<file path="config.mk">
export PLATFORM = asap7
export DESIGN_NAME = mac_feeder
export DESIGN_NICKNAME = d
export VERILOG_FILES = /design/src/rtl/mac_feeder.sv
export SDC_FILE = /design/constraint.sdc
export NUM_CORES = 1
export LEC_CHECK = 0
export BUFFER_PORTS_ARGS = -buffer_cell BUFx4_ASAP7_75t_R
export CAP_MARGIN = 20
export CORE_MARGIN = 2.5
export CORE_UTILIZATION = 54
export CORNER = BC
export CTS_CLUSTER_SIZE = 40
export DETAILED_ROUTE_END_ITERATION = 10
export HOLD_SLACK_MARGIN = 8.0
export PLACE_DENSITY = 0.8
export SETUP_SLACK_MARGIN = 40.0
export SYNTH_ARGS = -nofsm -noshare
export SYNTH_HDL_FRONTEND = slang
export SYNTH_SLANG_ARGS = --single-unit
</file>
<file path="constraint.sdc">
# times in ps, capacitances in fF
create_clock -name clk -period 290 [get_ports clk]
set_input_delay 14.5 -clock clk [delete_from_list [all_inputs] [get_ports clk]]
set_output_delay 14.5 -clock clk [all_outputs]
set_load 2 [all_outputs]
</file>
<file path="src/rtl/mac_feeder.sv">
// Operand sequencer for multiply_accumulate: window in, one cycle of MAC clear, pairs streamed under mac_ready, result out after LAT drain cycles.
// Optional MAC_FEEDER_SATURATE_EN clamps an overflowed captured result to all ones.
module mac_feeder #(
  parameter int DATA_W   = 4,
  parameter int RESULT_W = 16,
  parameter int DATA_LEN = 8,
  parameter int LAT      = 1
) (
  input  logic                         clk,
  input  logic                         aresetn,
  input  logic                         start,
  input  logic [DATA_LEN*DATA_W-1:0]   data_in,
  input  logic [DATA_LEN*DATA_W-1:0]   multi_in,
  output logic                         busy,
  output logic                         mac_reset,
  output logic                         mac_valid,
  input  logic                         mac_ready,
  output logic [DATA_W-1:0]            mac_a,
  output logic [DATA_W-1:0]            mac_b,
  input  logic [RESULT_W-1:0]          mac_result,
  input  logic                         mac_overflow,
  output logic [RESULT_W-1:0]          result,
  output logic                         overflow,
  output logic                         done
);

  localparam int IW = (DATA_LEN > 1) ? $clog2(DATA_LEN) : 1;
  localparam int CW = (LAT > 1) ? $clog2(LAT) : 1;

  typedef enum logic [2:0] {IDLE, CLEAR, ISSUE, DRAIN, DONE} state_t;

  state_t                           state_q, state_d;
  logic [IW-1:0]                    idx_q, idx_d;
  logic [CW-1:0]                    cnt_q, cnt_d;
  logic [DATA_LEN-1:0][DATA_W-1:0]  data_q, data_d;
  logic [DATA_LEN-1:0][DATA_W-1:0]  multi_q, multi_d;
  logic [RESULT_W-1:0]              result_q, result_d;
  logic                             overflow_q, overflow_d;
  logic                             done_q, done_d;
  logic                             busy_q, busy_d;
  logic                             mac_reset_q, mac_reset_d;
  logic                             mac_valid_q, mac_valid_d;
  logic [DATA_W-1:0]                mac_a_q, mac_a_d;
  logic [DATA_W-1:0]                mac_b_q, mac_b_d;

  always_comb begin
    state_d     = state_q;
    idx_d       = idx_q;
    cnt_d       = cnt_q;
    data_d      = data_q;
    multi_d     = multi_q;
    result_d    = result_q;
    overflow_d  = overflow_q;
    mac_reset_d = 1'b0;
    done_d      = 1'b0;
    case (state_q)
      IDLE: begin
        if (start) begin
          data_d      = data_in;
          multi_d     = multi_in;
          idx_d       = '0;
          cnt_d       = '0;
          mac_reset_d = 1'b1;
          state_d     = CLEAR;
        end
      end
      CLEAR: state_d = ISSUE;
      ISSUE: begin
        if (mac_valid_q && mac_ready) begin
          if (idx_q == IW'(DATA_LEN - 1)) begin
            cnt_d   = '0;
            state_d = DRAIN;
          end else begin
            idx_d = idx_q + 1'b1;
          end
        end
      end
      DRAIN: begin
        if (cnt_q == CW'(LAT - 1)) begin
`ifdef MAC_FEEDER_SATURATE_EN
          result_d = mac_overflow ? {RESULT_W{1'b1}} : mac_result;
`else
          result_d = mac_result;
`endif
          overflow_d = mac_overflow;
          done_d     = 1'b1;
          state_d    = DONE;
        end else begin
          cnt_d = cnt_q + 1'b1;
        end
      end
      DONE:    state_d = IDLE;
      default: state_d = IDLE;
    endcase
    // Outputs are registered from the next state so they line up with it.
    busy_d      = (state_d != IDLE);
    mac_valid_d = (state_d == ISSUE);
    mac_a_d     = mac_valid_d ? data_d[idx_d]  : '0;
    mac_b_d     = mac_valid_d ? multi_d[idx_d] : '0;
  end

  always_ff @(posedge clk or negedge aresetn) begin
    if (!aresetn) begin
      state_q     <= IDLE;
      idx_q       <= '0;
      cnt_q       <= '0;
      data_q      <= '0;
      multi_q     <= '0;
      result_q    <= '0;
      overflow_q  <= 1'b0;
      done_q      <= 1'b0;
      busy_q      <= 1'b0;
      mac_reset_q <= 1'b0;
      mac_valid_q <= 1'b0;
      mac_a_q     <= '0;
      mac_b_q     <= '0;
    end else begin
      state_q     <= state_d;
      idx_q       <= idx_d;
      cnt_q       <= cnt_d;
      data_q      <= data_d;
      multi_q     <= multi_d;
      result_q    <= result_d;
      overflow_q  <= overflow_d;
      done_q      <= done_d;
      busy_q      <= busy_d;
      mac_reset_q <= mac_reset_d;
      mac_valid_q <= mac_valid_d;
      mac_a_q     <= mac_a_d;
      mac_b_q     <= mac_b_d;
    end
  end

  assign busy      = busy_q;
  assign mac_reset = mac_reset_q;
  assign mac_valid = mac_valid_q;
  assign mac_a     = mac_a_q;
  assign mac_b     = mac_b_q;
  assign result    = result_q;
  assign overflow  = overflow_q;
  assign done      = done_q;

endmodule

</file>
**Yosys cells after proc, flatten, opt, wreduce, memory -nomap -nowiden**

Index checks and enable logic that the tools add are counted.

- Memories: 0
- Register bits: 100
- Memory bits (read-only): 0
- Bits in latches: 0
- Memory bits (writable): 0

- Shift operators: 0
- Reductions and logical operators: 6
- Magnitude comparators: 1
- Equal/unequal tests: 8
- Add/subtract/negate cells: 2
- Bitwise logic cells: 1
- Divide/modulo/power cells: 0
- Multipliers: 0
- Multiplexer cells: 28

Operator list:

| kind | count |
|---|---|
| two-way mux 32 bit | 4 |
| binary-select mux 4 bit (select 3 bit) | 2 |
| two-way mux 3 bit | 7 |
| two-way mux 4 bit | 4 |
| case mux 3 bit (4 select lines) | 1 |
| equality test 3 x 2 -> 1 bit, second input constant | 3 |
| two-way mux 1 bit | 8 |
| inequality test 2 bit, second input constant | 3 |
| case mux 3 bit (2 select lines) | 1 |
| nonzero test 3 bit | 2 |
| less-than comparator 3 x 4 -> 1 bit, second input constant | 1 |
| AND reduction 4 bit | 1 |
| adder 3 x 1 -> 3 bit, second input constant | 1 |
| equality test 3 x 1 -> 1 bit, second input constant | 1 |
| equality test 3 bit, second input constant | 1 |
| zero test 3 bit | 1 |
| case mux 1 bit (3 select lines) | 1 |
| AND reduction 2 bit | 1 |
| adder 1 bit, second input constant | 1 |
| logical AND 1 bit | 1 |
| inverter 1 bit | 1 |

**Depth between registers and ports, before layout**

Gate-level depths: netlist of the first run.

- Word-level depth: 7
- Mapped depth: 10
- Depth with buffers taken out: 8

**Worst setup path after synthesis of the first run**

No wires, ideal clock.

- Path kind: register -> register
- Start point: register state_q[0]
- End point: register mac_b_q[0] (netlist: mac_b[0])
- Data required time: 275.1 ps
- Stages on the path, launching flop included: 9
- Period minus slack after synthesis: 223.0 ps
- Library setup time: 14.9 ps
- Data arrival time: 208.1 ps
- Setup slack: 67.0 ps
- Cells stage by stage: DFFASRHQNx1 -> NAND2x1 -> OR3x2 -> BUFx3 -> BUFx2 -> NAND2x1 -> AND4x1 -> OR3x1 -> AO33x2

- Longest elaborated chain between the ends: 5
- Elaborated cells between the ends (all ways): 15
- Classes of those cells: 4 x eq/ne; 10 x mux; 1 x reduce/logical

Ends and longest elaborated chain:

| what | RTL line | source |
|---|---|---|
| start, declared | 32 | `state_t state_q, state_d;` |
| start signal, assigned | 118 | `state_q <= state_d;` |
| equality test 3 x 2 -> 1 bit (tied with other cells) | 56 | `case (state_q)` |
| case mux 3 bit (2 select lines) (tied with other cells) | 56 |  |
| binary-select mux 4 bit (select 3 bit) / case mux 3 bit (4 select lines) (equally long branches) | 99, 56 |  |
| two-way mux 4 bit (not written as such) / equality test 3 x 2 -> 1 bit (equally long branches) | 99, 97 |  |
| two-way mux 4 bit * | 99 | `mac_b_d = mac_valid_d ? multi_d[idx_d] : '0;` |
| named net mac_b_d[0] | 44 | `logic [DATA_W-1:0] mac_b_q, mac_b_d;` |
| end signal, assigned | 130 | `mac_b_q <= mac_b_d;` |
| end, declared | 44 |  |

The timed path passes the listed nets; every way through them passes the cells marked *. The select of a mux whose other input is x is not followed.
A chain may end at the register's enable or synchronous reset.

**Final worst setup path of the first run**

- Start point: register state_q[0]
- End point: register mac_a_q[2] (netlist: mac_a[2])

- Longest elaborated chain between the ends: 5
- Elaborated cells between the ends (all ways): 15
- Classes of those cells: 4 x eq/ne; 10 x mux; 1 x reduce/logical

Ends and longest elaborated chain:

| what | RTL line | source |
|---|---|---|
| equality test 3 x 2 -> 1 bit (tied with other cells) | 56 |  |
| case mux 3 bit (2 select lines) (tied with other cells) | 56 |  |
| binary-select mux 4 bit (select 3 bit) / case mux 3 bit (4 select lines) (equally long branches) | 98, 56 |  |
| two-way mux 4 bit (not written as such) / equality test 3 x 2 -> 1 bit (equally long branches) | 98, 97 |  |
| two-way mux 4 bit * | 98 | `mac_a_d = mac_valid_d ? data_d[idx_d] : '0;` |
| named net mac_a_d[2] | 43 | `logic [DATA_W-1:0] mac_a_q, mac_a_d;` |
| end signal, assigned | 129 | `mac_a_q <= mac_a_d;` |
| end, declared | 43 |  |

Marks and branches as above.

==> impl_metrics.py, run 1 <==
metrics = {
    "timing": {
        "tns_ps": 0,
        "relSlewSlack_pct": 39.7,
        "fmax_mhz": 3910,
        "fin_crit_ps": 256,
        "rsz0062_at_grt": "false",
        "skew_ps": 3.40,
        "setup_viol": 0,
        "worstMarginPinSlew_ps": 193,
        "timing.final.crit_share_pct": 88.2,
        "slew_violations": 0,
        "hold_violations": 0,
    },
    "clock_tree": {
        "cts_buffers": 9,
        "clkTransAtPathRegs_ps": 19,
        "cts_num_sinks": 98,
        "cts_tree": "done",
        "clockBufferDepth": 2,
        "cts_root_buffer": "BUFx4",
        "clk_latency_ps": 49,
        "htreeDepth": 3,
    },
    "placed_design": {
        "place_congestion": 0.601,
        "dp_hpwl_um": 1270,
        "dp_cells": 755,
        "portBuffers": 113,
    },
    "detailed_routing": {
        "drcViolationCount": 0,
        "finalWirelength_um": 2020,
        "drt-m2-wl_um": 654,
        "drtPass1Iterations": 4,
        "wl_m3_um": 994,
        "route.detailed.wl_per_inst_um": 2.05,
        "wl_m4_um": 260,
        "vias_per_cell": 6.42,
        "final_antenna_net_count": 0,
        "vias": 6313,
        "drtIter0Drc": 197,
    },
    "synthesis": {
        "synth_cell_types": 25,
        "synthTopCellsByArea": "DFFASRHQNx1, OA21x2, AND4x1",
        "avgSynthCellArea_sq_um": 0.144,
        "synth_warnings": 1,
        "synth_seq_cells": 98,
        "synth_top_area_cell": "DFFASRHQNx1",
        "netlist_instances": 493,
        "ys_seq_area_share_pct": 52.2,
        "syn_area_sq_um": 71.2,
        "synth_top_area_share_pct": 52.2,
    },
    "outcome": {
        "status": "finished clean",
    },
    "grt": {
        "grt_pass1_vias": 5514,
        "globalRouteOverflowTotal": 0,
        "grt_usage_pct": 8.36,
        "grt_start_max_net_pins": 99,
        "grt_pass1_wl_um": 2900,
    },
    "worst_setup_path": {
        "arrival_ps": 290,
        "cp-end-kind": "flop",
        "start_kind": "flop",
        "crit_fanout": 59,
        "path_class": "reg -> reg",
        "worstPathRequired_ps": 325,
    },
    "power_and_ir_drop": {
        "power_uw": 2990,
        "leakage_uw": 0.0556,
        "power_density_mw_per_mm2": 28500,
        "irDropWorstVdd_mv": 9.31,
    },
    "cells_and_area": {
        "fill_cells": 534,
        "fin_cells": 984,
        "syn_to_final_growth_pct": 47.3,
        "drive_above_1_share_pct": 56.8,
        "final_util_pct": 83.2,
        "diodes": 0,
        "layout.nets": 982,
        "regArea_sq_um": 37.1,
        "multi_input_area_sq_um": 28.2,
    },
    "min_path": {
        "min_path_type": "in -> async",
    },
    "flow_run": {
        "maxCapViolations": 0,
    },
    "die": {
        "core.rowCount": 41,
        "die_w_um": 16.5,
        "initial_core_util_pct": 56.5,
        "die-area_sq_um": 272,
        "io_pins": 114,
        "coreArea_sq_um": 126,
        "die_h_um": 16.5,
    },
}
[registers in the layout, indices dropped and copies added, names as in the netlist]
signal	cells
busy	1
data_q	32
done	1
idx_q	3
mac_a	4
mac_b	4
mac_reset	1
mac_valid	1
multi_q	32
overflow	1
result	16
state_q	2
[final cells by class]
class | instances | area share, %
Inverter | 68 | 2.88
Sequential cell | 98 | 35.4
Tie cell | 98 | 4.09
Tap cell | 82 | 2.28
Clock buffer | 16 | 1.96
Multi-Input combinational cell | 291 | 26.9
Timing Repair Buffer | 331 | 26.5
[per-layer routing]
metal / vias up / GRT usage, % / share of wire (%)
M2: 3339 / 18.8 / 32
M1: 2348 / - / -
M5: 0 / 3.10 / 5.4
M7: - / 0 / 0
M3: 552 / 16.0 / 49
M6: 0 / 0 / 0
M4: 74 / 3.11 / 13
[stage by stage]
stage          worst slack [ps]  area [sq um]  hold slack (ps)
6_report                   34.1           105             3.83
5_1_grt                    37.2           105             7.85
4_1_cts                    40.1           101            -7.32
3_5_place_dp               27.6          87.1             36.4
3_3_place_gp               34.9          87.1             36.3
2_1_floorplan              67.0          75.5            -2.40
[power by group]
group          switching [uW]  total [uW]  internal, uW
Clock                     163         338           176
Combinational             742        1700           961
Sequential               89.4         946           856
Total                     994        2990          1990
[what timing repair did]
action / 4_1_cts / 5_1_grt
setup buffers: 3 / 4
pin swaps: 2 / 2
hold endpoints to repair: 115 / 73
gates cloned: 1 / 0
setup endpoints to repair: 8 / 8
hold buffers: 157 / 48
gates resized for setup: 0 / 4
[cells in the final DEF (no fill, tap or decap)]
cell / instances
AND2x2: 18
AND4x1: 33
AO21x1: 17
AO21x2: 4
AO33x2: 8
AOI21x1: 1
BUFx10: 1
BUFx12: 2
BUFx2: 207
BUFx3: 10
BUFx4: 122
BUFx4f: 1
BUFx6f: 1
BUFx8: 3
DFFASRHQNx1: 98
INVx1: 66
INVx2: 1
INVx3: 1
NAND2x1: 34
NOR2x1: 4
OA211x2: 1
OA21x2: 95
OAI21x1: 4
OR2x2: 35
OR3x1: 33
OR3x4: 1
OR4x1: 1
OR5x1: 1
TIEHIx1: 98
XOR2x2: 1
[worst max-delay path: stages (launching register included)]
cell and delay [ps]:
DFFASRHQNx1 47, NAND2x1 13, OR3x4 44, BUFx6f 29, NAND2x1 28, AND4x1 26
OR3x1 13, AO33x2 21
[cells in the mapped netlist]
library cell   n
AND4x1        33
OR5x1          1
OA21x2        95
OAI21x1        3
TIEHIx1        1
OR2x2         35
AO33x2         8
OA211x2        1
BUFx3          7
OR3x1         33
BUFx2         27
AO21x2         4
NOR2x1         4
OR4x1          1
AND2x2        18
INVx1         66
BUFx12f        1
OR3x2          1
AOI21x1        1
XOR2x2         1
BUFx6f         1
DFFASRHQNx1   98
INVx2          2
NAND2x1       34
AO21x1        17
[final timing paths]
kind | start | endpoint | slack, ps | cells past startpoint
max in group asynchronous | aresetn | data_q[13]$_DFF_PN0_ | 238 | 2
hold reg to reg | data_q[13]$_DFF_PN0_ | data_q[13]$_DFF_PN0_ | 47 | 2
setup reg to reg | state_q[0]$_DFF_PN0_ | mac_a[2]$_DFF_PN0_ | 34 | 7
setup / recovery | state_q[0]$_DFF_PN0_ | mac_a[2]$_DFF_PN0_ | 34 | 7
min in group clk | multi_in[24] | multi_q[24]$_DFF_PN0_ | 10 | 4
hold / removal | aresetn | result[1]$_DFFE_PN0P_ | 4 | 2
[cell families after synthesis]
group / synth area share [%]
simple gates: 20.4
compound gates: 18.7
buf+inv: 8.41
flops: 52.2
xor+xnor: 0.225
other cells: 0.0614
Power figures use the tool's default switching activity.
==> run 2: changes to the inputs <==
Settings changed: RECOVER_POWER set to 25.
==> run 2 against run 1 <==
Effect of this change:
- the run now ends with capacitance limit, slew limit unresolved
- global-route usage is the same
- hold slack better by 5.8 ps
- worst setup slack unchanged
- clock power barely moved
- die area did not move
- critical path type unchanged
- critical endpoint unchanged
==> impl_metrics.py, run 2 (synthesis gave the netlist of run 1 again) <==
metrics = {
    "worst_setup_path": {
        "cp-end-kind": "flop",
        "worstPathRequired_ps": 325,
        "crit_fanout": 59,
        "arrival_ps": 290,
        "path_class": "reg -> reg",
        "reg2reg_slack_ps": 34,
        "cpMostUsedCell": "NAND2x1",
        "max_stage_delay_ps": 47,
        "slowest_stage": "DFFASRHQNx1",
        "start_kind": "flop",
        "path_cells": "NAND2x1, OR3x4, BUFx6f, NAND2x1, AND4x1, OR3x1, AO33x2",
    },
    "cells_and_area": {
        "diodes": 0,
        "regArea_sq_um": 37.1,
        "layout.nets": 982,
        "drive_above_1_share_pct": 56.8,
        "mostFrequentLayoutCells": "BUFx2, BUFx4, DFFASRHQNx1, TIEHIx1, OA21x2",
        "layout_commonest_cell": "BUFx2",
        "fill_cells": 533,
        "multi_input_area_sq_um": 28.2,
        "syn_to_final_growth_pct": 47.2,
    },
    "die": {
        "initial_core_util_pct": 56.5,
        "io_pins": 114,
        "die_h_um": 16.5,
        "coreArea_sq_um": 126,
        "die_w_um": 16.5,
        "core.rowCount": 41,
        "die-area_sq_um": 272,
    },
    "grt": {
        "grt_start_max_net_pins": 99,
        "globalRouteOverflowTotal": 0,
        "grt_usage_pct": 8.36,
        "grt_pass1_wl_um": 2900,
        "grt_pass1_vias": 5514,
    },
    "detailed_routing": {
        "drcViolationCount": 0,
        "vias": 6313,
        "finalWirelength_um": 2020,
        "drt-m2-wl_um": 654,
        "wl_m3_um": 994,
        "wl_m4_um": 260,
        "final_antenna_net_count": 0,
        "route.detailed.wl_per_inst_um": 2.05,
        "drtIter0Drc": 197,
        "vias_per_cell": 6.42,
        "drtPass1Iterations": 4,
    },
    "outcome": {
        "violations": "capacitance limit, slew limit",
        "status": "complete, but fails checks",
    },
    "timing": {
        "hold_violations": 0,
        "worst_slack_ps": 34.1,
        "rsz0062_at_grt": "false",
        "tns_ps": 0,
        "skew_ps": 3.40,
        "fin_crit_ps": 256,
        "relSlewSlack_pct": -2.23,
        "setup_viol": 0,
        "slew_violations": 60,
        "holdWs_ps": 9.61,
        "fmax_mhz": 3910,
        "worstMarginPinSlew_ps": 327,
        "timing.final.crit_share_pct": 88.2,
    },
    "power_and_ir_drop": {
        "irDropWorstVdd_mv": 9.31,
        "power_density_mw_per_mm2": 28500,
        "leakage_uw": 0.0556,
    },
    "clock_tree": {
        "cts_buffers": 9,
        "cts_root_buffer": "BUFx4",
        "cts_tree": "done",
        "clkTransAtPathRegs_ps": 21,
        "clockBufferDepth": 2,
        "clk_latency_ps": 49,
        "htreeDepth": 3,
        "cts_num_sinks": 98,
    },
    "placed_design": {
        "place_congestion": 0.601,
        "dp_hpwl_um": 1270,
        "portBuffers": 113,
        "post-place-ws_ps": 27.6,
    },
    "flow_run": {
        "maxCapViolations": 1,
    },
    "min_path": {
        "min_path_type": "in -> reg",
    },
}
-- run 2: layout make-up --
cell class	count	area share [%]
clock buffers	16	1.96
inverters	68	2.88
multi-input cells	291	26.9
flip-flops and latches	98	35.4
well taps	82	2.28
tie cells	98	4.09
repair buffers	331	26.5
-- run 2: worst paths after layout --
kind / from / end / cells after the start
max: state_q[0]$_DFF_PN0_ / mac_a[2]$_DFF_PN0_ / 7
min: multi_in[24] / multi_q[24]$_DFF_PN0_ / 4
max reg2reg: state_q[0]$_DFF_PN0_ / mac_a[2]$_DFF_PN0_ / 7
min reg2reg: data_q[13]$_DFF_PN0_ / data_q[13]$_DFF_PN0_ / 2
max in group asynchronous: aresetn / data_q[13]$_DFF_PN0_ / 2
min in group asynchronous: aresetn / result[1]$_DFFE_PN0P_ / 2
-- run 2: layer usage --
metal | up-vias | global-route usage (%) | part of all wire, %
M4 | 74 | 3.11 | 13
M1 | 2348 | - | -
M6 | 0 | 0 | 0
M5 | 0 | 3.10 | 5.4
M2 | 3339 | 18.8 | 32
M3 | 552 | 16.0 | 49
M7 | - | 0 | 0
-- run 2: repair_timing --
action                                 4_1_cts  5_1_grt
endpoints found under the hold margin      115       73
cloned                                       1        0
setup endpoints to repair                    8        8
pin swaps                                    2        2
setup buffers                                3        4
hold buffers                               157       48
gates resized for setup                      0        4
-- run 2: power by group --
group / switching (uW) / internal (uW)
clock: 163 / 176
combinational: 742 / 961
sequential: 89.4 / 858
-- run 2: worst max-delay path: cells and delay by family (launching register included) --
family                 cells  cell delay, ps
AOI/OAI and AO/OA          1              21
DFF                        1              47
and+or+nand+nor            5             122
buffers and inverters      1              29
-- run 2: metrics by stage --
stage / power (uW) / util, % / cell area [sq um] / instances
floorplan: 2220 / - / 75.5 / 590
global placement: 2450 / 69.0 / 87.1 / 755
detailed placement: 2470 / 69.0 / 87.1 / 755
CTS: 2930 / 80.0 / 101 / 932
global route: 3070 / 83.1 / 105 / 984
finish: 2990 / 83.1 / 105 / 984
==> run 3: changes to the inputs <==
Settings changed: CTS_CLUSTER_SIZE 40 to 12, MAX_ROUTING_LAYER set to M5, RECOVER_POWER 25 to not set.
==> run 3 against run 2 <==
Effect of this change:
- total power increased by 3.5%
- first-iteration DRC count shrank 15%
- routed wire length rose by 6.5%
- clock power is essentially flat
- critical path depth unchanged
- die area unchanged
- fmax grew 2.6%
- design area is 1.5% higher
- hold slack worse by 11 ps
- the flow finishes with violations (hold timing)
- core utilization rose by 1.3 points
==> impl_metrics.py, run 3 (synthesis gave the netlist of run 1 again) <==
metrics = {
    "outcome": {
        "status": "complete, but fails checks",
        "violations": "hold timing",
    },
    "worst_setup_path": {
        "slowest_stage": "DFFASRHQNx1",
        "cp-end-kind": "flop",
        "max_stage_delay_ps": 47,
        "crit_fanout": 34,
        "cpLargestDelayFamily": "simple AND/OR/NAND/NOR gates",
        "worstPathRequired_ps": 327,
        "start_kind": "flop",
        "path_buf_inv": 1,
        "cpMostUsedCell": "NAND2x1",
        "arrival_ps": 286,
        "path_cells": "NAND2x1, OR3x4, BUFx3, NAND2x1, AND4x1, OR3x1, AO33x2",
        "path_class": "reg -> reg",
    },
    "die": {
        "io_pins": 114,
        "core.rowCount": 41,
        "die_w_um": 16.5,
        "die_h_um": 16.5,
        "initial_core_util_pct": 56.5,
        "die-area_sq_um": 272,
        "coreArea_sq_um": 126,
    },
    "timing": {
        "hold_violations": 3,
        "fmax_mhz": 4010,
        "slew_violations": 0,
        "rsz0062_at_grt": "false",
        "worst_slack_ps": 40.5,
        "skew_ps": 4.68,
        "timing.final.crit_share_pct": 86.0,
        "holdWs_ps": -1.39,
        "worstMarginPinSlew_ps": 236,
        "tns_ps": 0,
        "relSlewSlack_pct": 26.2,
        "setup_viol": 0,
        "fin_crit_ps": 249,
    },
    "cells_and_area": {
        "drive_above_1_share_pct": 57.8,
        "layout_commonest_cell": "BUFx2",
        "mostFrequentLayoutCells": "BUFx2, BUFx4, DFFASRHQNx1, TIEHIx1, OA21x2",
        "layout.nets": 1004,
        "diodes": 0,
        "syn_to_final_growth_pct": 49.5,
    },
    "detailed_routing": {
        "drtIter0Drc": 167,
        "finalWirelength_um": 2150,
        "drtPass1Iterations": 4,
        "route.detailed.wl_per_inst_um": 2.14,
        "final_antenna_net_count": 0,
        "vias_per_cell": 6.42,
        "drcViolationCount": 0,
        "vias": 6460,
    },
    "grt": {
        "grt_usage_pct": 11.3,
        "grt_pass1_vias": 5525,
        "globalRouteOverflowTotal": 0,
        "grt_util_m3_pct": 17.6,
        "grt_pass1_wl_um": 2990,
        "grt_start_max_net_pins": 99,
        "gr-usage-m4_pct": 4.00,
        "busiest_layer": "M2",
        "grt.m2_usage_pct": 18.0,
    },
    "power_and_ir_drop": {
        "power.internal_uw": 2040,
        "switchingPower_uw": 1050,
        "swShare_pct": 34.1,
        "seqPwrFrac_pct": 30.7,
        "combPwrFrac_pct": 58.4,
        "leakage_uw": 0.0569,
        "pwr-share-clk_pct": 10.9,
        "irDropWorstVdd_mv": 10.1,
        "power_density_mw_per_mm2": 29000,
    },
    "clock_tree": {
        "cts_num_sinks": 98,
        "cts_tree": "done",
        "htreeDepth": 3,
        "clk_latency_ps": 51,
        "clkTransAtPathRegs_ps": 22,
        "cts_buffers": 9,
        "cts_root_buffer": "BUFx4",
        "clockBufferDepth": 2,
    },
    "flow_run": {
        "maxCapViolations": 0,
    },
    "placed_design": {
        "portBuffers": 113,
        "place_congestion": 0.679,
        "dp_hpwl_um": 1260,
        "post-place-ws_ps": 29.4,
    },
    "min_path": {
        "min_path_type": "in -> async",
    },
}
-- run 3: cell types whose count changed in the layout (fill, tap and decap cells not counted), sizes merged --
cell,change
OR3,+1
INV,+4
BUF,+17
-- run 3: cell type report --
| type | instances | area, sq um |
|---|---|---|
| tie cells | 98 | 4.29 |
| well taps | 82 | 2.39 |
| multi-input cells | 292 | 28.3 |
| repair buffers | 352 | 29.3 |
| clock inverters | 4 | 0.365 |
| clock buffers | 12 | 1.62 |
| inverters | 68 | 3.00 |
| flip-flops and latches | 98 | 37.1 |
| fillers | 488 | 19.6 |
-- run 3: final timing paths --
path	start	endpoint	slack, ps	cells after the start
min in group clk	multi_in[16]	multi_q[16]$_DFF_PN0_	10	4
hold reg to reg	result[2]$_DFFE_PN0P_	result[2]$_DFFE_PN0P_	48	2
setup / recovery	done$_DFF_PN0_	mac_b[0]$_DFF_PN0_	41	7
hold / removal	aresetn	result[2]$_DFFE_PN0P_	-1	2
setup reg to reg	done$_DFF_PN0_	mac_b[0]$_DFF_PN0_	41	7
max in group asynchronous	aresetn	multi_q[31]$_DFF_PN0_	224	2
-- run 3: timing repair --
| action | in CTS | in global routing |
|---|---|---|
| setup buffers | 6 | 2 |
| hold buffers | 157 | 68 |
| endpoints found under the hold margin | 146 | 85 |
| pin swaps | 2 | 1 |
| gates cloned | 1 | 1 |
| endpoints found under the setup margin | 8 | 8 |
| resized for setup | 0 | 2 |
-- run 3: power groups by stage --
stage	sequential [uW]	clock [uW]	combinational (uW)
after detailed placement	967	0	1500
after floorplan	955	0	1270
after global routing	957	349	1860
after CTS	944	333	1720
after global placement	962	0	1480
final	948	338	1810
-- run 3: per-layer routing --
layer  wire [um]  vias up  share of wire, %
M1             -     2394                 -
M2           658     3443                31
M3          1080      544                50
M4           291       79                14
M5           122        0               5.7
M6             0        0                 0
M7             0        -                 0
-- run 3: through the flow --
| step | util [%] | cells | power, uW | cell area, sq um | hold slack, ps |
|---|---|---|---|---|---|
| 6_report | 84.4 | 1006 | 3090 | 106 | -1.39 |
| 5_1_grt | 84.4 | 1006 | 3170 | 106 | 7.44 |
| 4_1_cts | 80.2 | 935 | 2990 | 101 | -15.7 |
| 3_5_place_dp | 69.0 | 755 | 2470 | 87.1 | 36.4 |
| 3_3_place_gp | 69.0 | 755 | 2450 | 87.1 | 36.3 |
| 2_1_floorplan | - | 590 | 2220 | 75.5 | -2.40 |
